<file path="src/rtl/alu_scheduler_pkg.sv">
// Shared definitions for the ALU scheduler: instruction-set opcodes, FSM state
// encodings, response-flag bit positions and the flag packing helper.
package alu_scheduler_pkg;

  localparam int OP_W   = 5;
  localparam int FLAG_W = 3;

  localparam logic [OP_W-1:0] OP_ADD = 5'd0;
  localparam logic [OP_W-1:0] OP_ADC = 5'd1;
  localparam logic [OP_W-1:0] OP_SUB = 5'd2;
  localparam logic [OP_W-1:0] OP_SBB = 5'd3;
  localparam logic [OP_W-1:0] OP_CMP = 5'd4;
  localparam logic [OP_W-1:0] OP_INC = 5'd5;
  localparam logic [OP_W-1:0] OP_DEC = 5'd6;
  localparam logic [OP_W-1:0] OP_AND = 5'd7;
  localparam logic [OP_W-1:0] OP_OR  = 5'd8;
  localparam logic [OP_W-1:0] OP_XOR = 5'd9;
  localparam logic [OP_W-1:0] OP_NOT = 5'd10;

  localparam int FLAG_Z = 0;
  localparam int FLAG_S = 1;
  localparam int FLAG_C = 2;

  typedef enum logic [1:0] {
    ST_IDLE    = 2'd0,
    ST_ISSUE   = 2'd1,
    ST_CAPTURE = 2'd2
  } state_e;

  function automatic logic [FLAG_W-1:0] make_flags(input logic c, input logic s, input logic z);
    logic [FLAG_W-1:0] f;
    f         = {FLAG_W{1'b0}};
    f[FLAG_C] = c;
    f[FLAG_S] = s;
    f[FLAG_Z] = z;
    return f;
  endfunction

endpackage

</file>
<file path="src/rtl/alu_rr_arbiter.sv">
// Two-way round-robin arbiter with a sticky lock for multi-word carry chains;
// a lock owner that stays silent too long in IDLE loses the lock.
module alu_rr_arbiter #(
  parameter int LOCK_TIMEOUT = 16
) (
  input  logic       clk,
  input  logic       rst_n,
  input  logic       idle_i,
  input  logic [1:0] req_valid,
  input  logic [1:0] req_lock,
  output logic [1:0] grant_o,
  output logic       lock_abort_o
);

  localparam int CNT_W = $clog2(LOCK_TIMEOUT + 1);

  logic             rr_q, rr_d;
  logic             locked_q, locked_d;
  logic             owner_q, owner_d;
  logic [CNT_W-1:0] cnt_q, cnt_d;

  logic       owner_valid_s;
  logic       expire_s;
  logic       lock_eff_s;
  logic [1:0] grant_s;
  logic       take_s;
  logic       take_id_s;

  always_ff @(posedge clk or negedge rst_n) begin
    if (!rst_n) begin
      rr_q     <= 1'b0;
      locked_q <= 1'b0;
      owner_q  <= 1'b0;
      cnt_q    <= {CNT_W{1'b0}};
    end else begin
      rr_q     <= rr_d;
      locked_q <= locked_d;
      owner_q  <= owner_d;
      cnt_q    <= cnt_d;
    end
  end

  // An expiring lock is already released for this cycle's arbitration, unless the owner shows up.
  always_comb begin
    owner_valid_s = req_valid[owner_q];
    expire_s      = locked_q && idle_i && !owner_valid_s && (cnt_q == CNT_W'(LOCK_TIMEOUT));
    lock_eff_s    = locked_q && !expire_s;
    grant_s       = 2'b00;
    if (!idle_i) begin
      grant_s = 2'b00;
    end else if (lock_eff_s) begin
      if (owner_q) begin
        grant_s = {req_valid[1], 1'b0};
      end else begin
        grant_s = {1'b0, req_valid[0]};
      end
    end else if (req_valid == 2'b11) begin
      if (rr_q) begin
        grant_s = 2'b10;
      end else begin
        grant_s = 2'b01;
      end
    end else begin
      grant_s = req_valid;
    end
    take_s    = |grant_s;
    take_id_s = grant_s[1];
  end

  always_comb begin
    rr_d     = rr_q;
    locked_d = locked_q;
    owner_d  = owner_q;
    cnt_d    = cnt_q;
    if (take_s) begin
      cnt_d = {CNT_W{1'b0}};
      if (req_lock[take_id_s]) begin
        locked_d = 1'b1;
        owner_d  = take_id_s;
      end else begin
        locked_d = 1'b0;
        rr_d     = ~take_id_s;
      end
    end else if (expire_s) begin
      locked_d = 1'b0;
      cnt_d    = {CNT_W{1'b0}};
    end else if (locked_q && idle_i && !owner_valid_s) begin
      cnt_d = cnt_q + CNT_W'(1);
    end else begin
      cnt_d = cnt_q;
    end
  end

  assign grant_o      = grant_s;
  assign lock_abort_o = expire_s;

endmodule

</file>
<file path="src/rtl/alu_scheduler.sv">
// Shares one registered 16-bit ALU between the execute stage (id 0) and the
// address/loop-counter unit (id 1); each operation takes IDLE->ISSUE->CAPTURE.
module alu_scheduler
  import alu_scheduler_pkg::*;
#(
  parameter int DATA_W       = 16,
  parameter int LOCK_TIMEOUT = 16
) (
  input  logic                clk,
  input  logic                rst_n,
  input  logic [1:0]          req_valid,
  output logic [1:0]          req_ready,
  input  logic [1:0]          req_lock,
  input  logic [2*OP_W-1:0]   req_op,
  input  logic [2*DATA_W-1:0] req_a,
  input  logic [2*DATA_W-1:0] req_b,
  output logic                rsp_valid,
  output logic                rsp_id,
  output logic [DATA_W-1:0]   rsp_result,
  output logic [FLAG_W-1:0]   rsp_flags,
  output logic                lock_abort,
  output logic                alu_enable,
  output logic [OP_W-1:0]     alu_opcode,
  output logic [DATA_W-1:0]   alu_a,
  output logic [DATA_W-1:0]   alu_b,
  input  logic [DATA_W-1:0]   alu_out,
  input  logic                alu_zero,
  input  logic                alu_carry
);

  state_e state_q, state_d;

  logic [OP_W-1:0]   op_q, op_d;
  logic [DATA_W-1:0] a_q, a_d;
  logic [DATA_W-1:0] b_q, b_d;
  logic              id_q, id_d;
  logic              alu_enable_q, alu_enable_d;
  logic              rsp_valid_q, rsp_valid_d;
  logic              rsp_id_q, rsp_id_d;
  logic [DATA_W-1:0] rsp_result_q, rsp_result_d;
  logic [FLAG_W-1:0] rsp_flags_q, rsp_flags_d;

  logic       idle_s;
  logic [1:0] grant_s;
  logic       accept_s;
  logic       acc_id_s;

  assign idle_s   = (state_q == ST_IDLE);
  assign accept_s = |grant_s;
  assign acc_id_s = grant_s[1];

  alu_rr_arbiter #(
    .LOCK_TIMEOUT(LOCK_TIMEOUT)
  ) u_arb (
    .clk         (clk),
    .rst_n       (rst_n),
    .idle_i      (idle_s),
    .req_valid   (req_valid),
    .req_lock    (req_lock),
    .grant_o     (grant_s),
    .lock_abort_o(lock_abort)
  );

  always_ff @(posedge clk or negedge rst_n) begin
    if (!rst_n) begin
      state_q      <= ST_IDLE;
      op_q         <= {OP_W{1'b0}};
      a_q          <= {DATA_W{1'b0}};
      b_q          <= {DATA_W{1'b0}};
      id_q         <= 1'b0;
      alu_enable_q <= 1'b0;
      rsp_valid_q  <= 1'b0;
      rsp_id_q     <= 1'b0;
      rsp_result_q <= {DATA_W{1'b0}};
      rsp_flags_q  <= {FLAG_W{1'b0}};
    end else begin
      state_q      <= state_d;
      op_q         <= op_d;
      a_q          <= a_d;
      b_q          <= b_d;
      id_q         <= id_d;
      alu_enable_q <= alu_enable_d;
      rsp_valid_q  <= rsp_valid_d;
      rsp_id_q     <= rsp_id_d;
      rsp_result_q <= rsp_result_d;
      rsp_flags_q  <= rsp_flags_d;
    end
  end

  always_comb begin
    state_d = state_q;
    case (state_q)
      ST_IDLE: begin
        if (accept_s) begin
          state_d = ST_ISSUE;
        end else begin
          state_d = ST_IDLE;
        end
      end
      ST_ISSUE:   state_d = ST_CAPTURE;
      ST_CAPTURE: state_d = ST_IDLE;
      default:    state_d = ST_IDLE;
    endcase
  end

  // Operands are latched at accept and held steady until the next accept.
  always_comb begin
    op_d = op_q;
    a_d  = a_q;
    b_d  = b_q;
    id_d = id_q;
    if (accept_s) begin
      id_d = acc_id_s;
      if (acc_id_s) begin
        op_d = req_op[OP_W +: OP_W];
        a_d  = req_a[DATA_W +: DATA_W];
        b_d  = req_b[DATA_W +: DATA_W];
      end else begin
        op_d = req_op[OP_W-1:0];
        a_d  = req_a[DATA_W-1:0];
        b_d  = req_b[DATA_W-1:0];
      end
    end else begin
      id_d = id_q;
    end
  end

  // Sign comes from the result MSB; the ALU only supplies zero and carry.
  always_comb begin
    alu_enable_d = (state_d == ST_ISSUE);
    rsp_valid_d  = (state_q == ST_CAPTURE);
    rsp_id_d     = rsp_id_q;
    rsp_result_d = rsp_result_q;
    rsp_flags_d  = rsp_flags_q;
    if (state_q == ST_CAPTURE) begin
      rsp_id_d     = id_q;
      rsp_result_d = alu_out;
      rsp_flags_d  = make_flags(alu_carry, alu_out[DATA_W-1], alu_zero);
    end else begin
      rsp_id_d = rsp_id_q;
    end
  end

  assign req_ready  = grant_s;
  assign rsp_valid  = rsp_valid_q;
  assign rsp_id     = rsp_id_q;
  assign rsp_result = rsp_result_q;
  assign rsp_flags  = rsp_flags_q;
  assign alu_enable = alu_enable_q;
  assign alu_opcode = op_q;
  assign alu_a      = a_q;
  assign alu_b      = b_q;

endmodule

</file>
<file path="config.mk">
export PLATFORM = ihp-sg13g2
export DESIGN_NAME = alu_scheduler
export DESIGN_NICKNAME = d
export VERILOG_FILES = /design/src/rtl/alu_scheduler_pkg.sv /design/src/rtl/alu_rr_arbiter.sv /design/src/rtl/alu_scheduler.sv
export SDC_FILE = /design/constraint.sdc
export NUM_CORES = 1
export LEC_CHECK = 0
export BUFFER_PORTS_ARGS = -buffer_cell sg13g2_buf_2
export CORE_UTILIZATION = 30
export DETAILED_ROUTE_END_ITERATION = 8
export RECOVER_POWER = 100
export SETUP_SLACK_MARGIN = 0.15
export SYNTH_ARGS = -nofsm -noshare
export SYNTH_HDL_FRONTEND = slang
export SYNTH_HIERARCHICAL = 1
export SYNTH_SLANG_ARGS = --single-unit
</file>
<file path="constraint.sdc">
create_clock -name clk -period 3.2 [get_ports clk]
set_input_delay 0.16 -clock clk [delete_from_list [all_inputs] [get_ports clk]]
set_output_delay 0.16 -clock clk [all_outputs]
set_load 0.03 [all_outputs]
</file>
==> flow_summary.json, run 1 <==
{
  "drv_fanout": 1,
  "metal2_length_um": 6841,
  "p_sw_mw": 1.211,
  "seq_area_sq_um": 3331,
  "cts_tree": "built",
  "multiInputGateArea_sq_um": 2266,
  "drc": 0,
  "dpl.hpwl_um": 10450,
  "swShare_pct": 27.62,
  "fin_nets": 524,
  "track_usage_pct": 5.882,
  "crit_required_ns": 3.04,
  "drtAntennaViolNets": 0,
  "grt_pass1_wl_um": 19700,
  "worstPathArrival_ns": 2.14,
  "gp_routability_congestion": 0.5601,
  "cp_max_fo": 7,
  "routed_via_density": 5.537,
  "core_sq_um": 18940,
  "synth_warnings": 4,
  "skew_ns": 0.006228,
  "pre_cts_slack_ns": 1.084,
  "pwr-share-seq_pct": 42.2,
  "peakVddDrop_mv": 3.447,
  "fmax_mhz": 435.5,
  "synthCells": 235,
  "grt_pass1_vias": 2775,
  "p_int_mw": 3.174,
  "synth_top_area_share_pct": 56.93,
  "ys_types": 26,
  "fillers": 1169,
  "syn_nets": 333,
  "die_y_um": 174.7,
  "drt_iter0_drc": 65,
  "leakagePower_nw": 742.1,
  "worstSetupEndpointType": "output port",
  "synth.cell_area_sq_um": 5851,
  "start_util_pct": 30.89,
  "clock_path_buffers": 2,
  "area_growth_pct": 35.81,
  "die_w_um": 174.7,
  "yosysSeqAreaShare_pct": 56.93,
  "pin_count": 160,
  "finalCriticalPeriod_ns": 2.296,
  "report.final.slew_viol_count": 0,
  "min_period_over_period_pct": 71.76,
  "synth_seq_cells": 68,
  "synth_top_area_cell": "dfrbpq_1",
  "rsz0062_at_grt": "no",
  "wl_metal4_um": 36,
  "totalPowerFinal_mw": 4.387,
  "wl_metal3_um": 6138,
  "worstSetupPathType": "flop to output port",
  "cts.sinks": 68,
  "pwr-share-comb_pct": 33.4,
  "drv_cap": 0,
  "tightest_slew_ns": 0.3748,
  "hp-class": "input port to flop",
  "instances_no_fill": 436,
  "grt_max_degree": 17,
  "n_antenna_cell": 0,
  "dp.cells": 407,
  "cts_buffers": 17,
  "worst_hold_slack_ns": 0.05781,
  "max_slew_margin_pct": 85.05,
  "clkPwrFrac_pct": 24.4,
  "setup_violations": 0,
  "dr.pass1.iters": 4,
  "violations": "fanout limit",
  "wirelength_um": 13020,
  "ctsHoldBuffers": 0,
  "cts_resized": 0,
  "power_density_nw_per_um2": 552.0,
  "cts.htree.levels": 4,
  "postSynthAreaPerCell_sq_um": 24.90,
  "clk_latency_ns": 0.29,
  "cts_setup_buffers": 0,
  "run_status": "finished with violations",
  "rows": 36,
  "fin_setup_tns_ns": 0,
  "routedWlPerCell_um": 29.85,
  "drive_above_1_share_pct": 26.15,
  "clkSlewWorstSetupHoldPaths_ns": 0.03,
  "tapCellCount": 0,
  "antenna_found_initial": 0,
  "die-area_sq_um": 30510,
  "setup_ws_ns": 0.9036,
  "grt_overflow": 0,
  "vias": 2414,
  "synth_area_leaders": "dfrbpq_1, mux2_1, buf_16, and2_1, buf_4",
  "hold_violations": 0,
  "root_buffer": "buf_8",
  "cp-start-kind": "flop",
  "port_buffers": 159
}
## worst max-delay path, stage by stage, from the launching register on
cell and delay, ns:
dfrbpq_1 0.19, nor2_1 0.13, nand2_1 0.14, or4_1 0.30
o21ai_1 0.19, and2_1 0.23, buf_1 0.24, buf_1 0.23
buf_1 0.20
## Yosys cell counts
master	instances
mux2_1	95
dfrbpq_1	68
and2_1	9
inv_1	6
nand2_1	5
nor2_1	5
a21oi_1	4
buf_4	4
nand2b_1	4
nor2b_1	4
o21ai_1	4
buf_1	3
nand4_1	3
xnor2_1	3
a21o_1	2
a22oi_1	2
buf_16	2
buf_8	2
nand3_1	2
nor3_1	2
a221oi_1	1
and3_1	1
mux2_2	1
nor2b_2	1
or3_1	1
or4_1	1
## area by class of cell
class | count | area share [%]
multi-input cells | 150 | 28.52
clock buffers | 17 | 9.429
flip-flops and latches | 68 | 41.92
inverters | 6 | 0.4110
clock inverters | 12 | 0.8219
repair buffers | 183 | 18.90
## stage by stage
step / util, % / instance area (sq um)
floorplan: - / 5851
global placement: 38.30 / 7254
detailed placement: 38.30 / 7254
CTS: 42.60 / 8069
global route: 41.95 / 7947
finish: 41.95 / 7947
## cell usage in the layout (no fill, tap or decap), drive strengths merged
cell,synthesis,routed
a22oi,2,2
and3,1,1
nand2,5,5
a221oi,1,1
a21o,2,2
nand2b,4,4
or4,1,1
mux2,96,96
xnor2,3,3
o21ai,4,4
dfrbpq,68,68
nor2b,5,5
inv,6,18
nand3,2,2
nor2,5,5
and2,9,9
buf,11,200
nand4,3,3
or3,1,1
nor3,2,2
a21oi,4,4
## cell families after synthesis
group	count (synthesis)	synth area share (%)
AOI/OAI and AO/OA	13	2.293
xor gates and xnor gates	3	0.7442
buffers and inverters	17	4.279
DFF	68	56.93
muxes	96	29.80
and+or+nand+nor	38	5.954
## registers in the layout, summed over array words and instances (netlist names)
name	count
u_arb/rr_q	1
u_arb/locked_q	1
alu_opcode	5
u_arb/cnt_q	5
id_q	1
rsp_valid	1
rsp_result	15
rsp_id	1
state_q	2
u_arb/owner_q	1
alu_a	16
alu_b	16
rsp_flags	3
## path summary, 6_finish.rpt
check                      slack [ns]  cells after the start       start           end
max                              0.90                      8  state_q[0]  req_ready[1]
min                              0.06                      2   req_b[19]      alu_b[3]
max reg2reg                      1.03                      9  state_q[0]      alu_a[0]
min reg2reg                      0.26                      1  state_q[1]    state_q[1]
max in group asynchronous        2.33                      4       rst_n      alu_a[1]
min in group asynchronous        0.15                      1       rst_n     alu_a[15]
## power by group through the flow
stage	Combinational (mW)	Sequential, mW	Clock (mW)
CTS	1.57	1.86	1.09
finish	1.47	1.85	1.07
global placement	1.55	1.86	0
global route	1.58	1.89	1.13
floorplan	0.824	2.18	0
detailed placement	1.57	1.87	0
## layer usage
metal	share of wire [%]	global-route usage [%]
Metal5	0	0
Metal4	0.28	0
Metal3	47	9.947
Metal2	53	14.00
Power figures use the tool's default switching activity.
==> inputs of run 2 (changes only) <==
Settings changed: ABC_AREA from default to 1.
Clock period 3.2 ns to 2.2 ns, I/O delays scaled along.
==> flow_summary.json, run 2 <==
{
  "run_status": "finished with violations",
  "violations": "fanout limit",
  "drv_cap": 0,
  "cts.htree.levels": 4,
  "grt_pass1_vias": 3244,
  "synth_top_area_share_pct": 56.56,
  "wirelength_um": 14510,
  "crit_slowest_cell": "dfrbpq_1",
  "peakVddDrop_mv": 7.222,
  "hold_end": "alu_a[3]",
  "cts_buffers": 17,
  "hp-class": "input port to flop",
  "r2r-end": "alu_b[9]",
  "clkSlewWorstSetupHoldPaths_ns": 0.03,
  "pwr-share-comb_pct": 29.8,
  "skew_ns": 0.002926,
  "clock_path_buffers": 2,
  "routed_via_density": 5.121,
  "tapCellCount": 0,
  "hold_violations": 0,
  "setup_violations": 0,
  "worstSetupPathType": "flop to output port",
  "synth_most_common_cell": "nand2_1",
  "p_int_mw": 4.129,
  "drive_above_1_share_pct": 20.13,
  "synthTopCellsByCount": "nand2_1, nand3_1, dfrbpq_1, inv_1, o21ai_1",
  "cpPeakStageDelay_ns": 0.18,
  "yosys.area_share.simple_pct": 30.84,
  "synth_comb_area_leader": "simple AND/OR/NAND/NOR gates",
  "drc": 0,
  "max_slew_margin_pct": 90.81,
  "pin_count": 160,
  "grt_max_degree": 17,
  "antenna_found_initial": 0,
  "finalCriticalPeriod_ns": 1.805,
  "cts_resized": 0,
  "postSynthAreaPerCell_sq_um": 15.96,
  "synth.cell_area_sq_um": 5890,
  "pwr-share-seq_pct": 44.3,
  "worst_hold_slack_ns": 0.02091,
  "rsz0062_at_grt": "no",
  "drt_iter0_drc": 135,
  "cts_setup_buffers": 0,
  "n_antenna_cell": 0,
  "power_density_nw_per_um2": 718.2,
  "yosysSeqAreaShare_pct": 56.56,
  "die_y_um": 175.1,
  "min_period_over_period_pct": 82.03,
  "synthCells": 369,
  "synth_warnings": 4,
  "drv_fanout": 1,
  "ff2ff_setup_slack_ns": 0.41,
  "cp_max_fo": 6,
  "worstPathArrival_ns": 1.69,
  "ys_types": 19,
  "rows": 36,
  "dr.pass1.iters": 4,
  "worstSetupEndpointType": "output port",
  "hold_start": "req_a[19]",
  "grt_pass1_wl_um": 22140,
  "dpl.hpwl_um": 11820,
  "syn_nets": 467,
  "fmax_mhz": 554.1,
  "muxShareOfSynthArea_pct": 0,
  "synth_top_area_cell": "dfrbpq_1",
  "cts_tree": "built",
  "port_buffers": 159,
  "track_usage_pct": 6.453,
  "hold_path_depth": 3,
  "final_common_cell": "nand2_1",
  "die_w_um": 175.1,
  "root_buffer": "buf_8",
  "tightest_slew_ns": 0.2303,
  "core_sq_um": 19010,
  "drtAntennaViolNets": 0,
  "fillers": 1218,
  "fin_setup_tns_ns": 0,
  "reg2reg_from": "state_q[0]",
  "fin_nets": 684,
  "cts.sinks": 68,
  "start_util_pct": 30.99,
  "cpLargestDelayFamily": "simple AND/OR/NAND/NOR gates",
  "synth_seq_cells": 68,
  "cpMostUsedCell": "nand2_2",
  "swShare_pct": 31.03,
  "synthFlopType": "dfrbpq_1",
  "crit_required_ns": 2.09,
  "clk_latency_ns": 0.29,
  "synth_area_leaders": "dfrbpq_1, nand2_1, nand3_1, o21ai_1, inv_1",
  "vias": 3052,
  "clkPwrFrac_pct": 25.9,
  "area_growth_pct": 41.56,
  "path_cells": "nor2_1, nand2_2, inv_1, nand2_2, nor2_1, nand2_1, nand2_1, nand2_2, nand2_2, nand2_2, inv_1, buf_1, buf_1",
  "synth_compound_area_share_pct": 3.235,
  "p_sw_mw": 1.858,
  "grt_overflow": 0,
  "pre_cts_slack_ns": 0.4780,
  "routedWlPerCell_um": 24.35,
  "setup_ws_ns": 0.3954,
  "mostFrequentLayoutCells": "nand2_1, buf_1, buf_2",
  "synth_xor_area_share_pct": 0.7394,
  "die-area_sq_um": 30670,
  "cp-start-kind": "flop",
  "report.final.slew_viol_count": 0,
  "critPathBufInv": 4,
  "gp_routability_congestion": 0.5840,
  "rr_worst_depth": 15,
  "leakagePower_nw": 713.9
}
## run 2: cell types whose count changed after synthesis, moves of 10 or more
cell | previous run | this run
nand2_2 | 0 | 10
inv_1 | 6 | 33
nand3_1 | 2 | 82
nand2_1 | 5 | 111
mux2_1 | 95 | 0
o21ai_1 | 4 | 20
## run 2: how the worst max path moves through the flow
stage / from / to / slack (ns) / depth (start not counted)
2_1_floorplan: state_q[0] / alu_a[1] / 0.56 / 15
3_3_place_gp: state_q[0] / alu_opcode[1] / 0.58 / 16
3_5_place_dp: state_q[0] / alu_opcode[0] / 0.48 / 16
4_1_cts: state_q[0] / alu_b[9] / 0.46 / 15
5_1_grt: state_q[0] / alu_opcode[0] / 0.15 / 15
6_report: state_q[0] / req_ready[1] / 0.40 / 13
## run 2: per-stage QoR
stage	cell area, sq um	util [%]	power (mW)	cells
after detailed placement	7290	38.35	4.578	544
final	8337	43.86	5.988	596
after global placement	7290	38.35	4.550	544
after floorplan	5890	-	3.951	369
after CTS	8432	44.36	6.171	593
after global routing	8337	43.86	6.309	596
## run 2: worst min-delay path, delay by kind of cell
family                 cells  cell delay (ns)
buffers and inverters      1             0.06
AND/OR/NAND/NOR            2             0.10
## run 2: timing repair
item	CTS	global route
hold endpoints to repair	20	2
hold buffers	20	3
setup endpoints to repair	0	0
## run 2: kinds of logic (layout without fill, tap and decap cells)
kind of cell / count (synthesis) / after routing
buffers and inverters: 56 / 283
DFF: 68 / 68
xor gates and xnor gates: 3 / 3
AOI/OAI and AO/OA: 21 / 21
and+or+nand+nor: 221 / 221
## run 2: power groups by stage
stage / clock network (mW) / logic (mW) / registers, mW
2_1_floorplan: 0 / 0.864 / 3.09
3_3_place_gp: 0 / 1.88 / 2.67
4_1_cts: 1.58 / 1.92 / 2.67
3_5_place_dp: 0 / 1.90 / 2.67
5_1_grt: 1.63 / 1.98 / 2.70
6_report: 1.55 / 1.78 / 2.65
## run 2: layout make-up
class	instances	area (sq um)	share of cell area [%]
timing repair buffer	219	1972	23.66
clock buffer	17	749.3	8.988
clock inverter	12	65.32	0.7835
multi-input combinational	245	2029	24.33
sequential	68	3331	39.96
inverter	35	190.5	2.285
## run 2: per-layer routing
| metal | up-vias | wire length (um) | GRT usage, % |
|---|---|---|---|
| Metal1 | 1680 | - | - |
| Metal5 | - | 0 | 0 |
| Metal2 | 1325 | 8309 | 16.85 |
| Metal4 | 0 | 250 | 0 |
| Metal3 | 47 | 5951 | 9.763 |
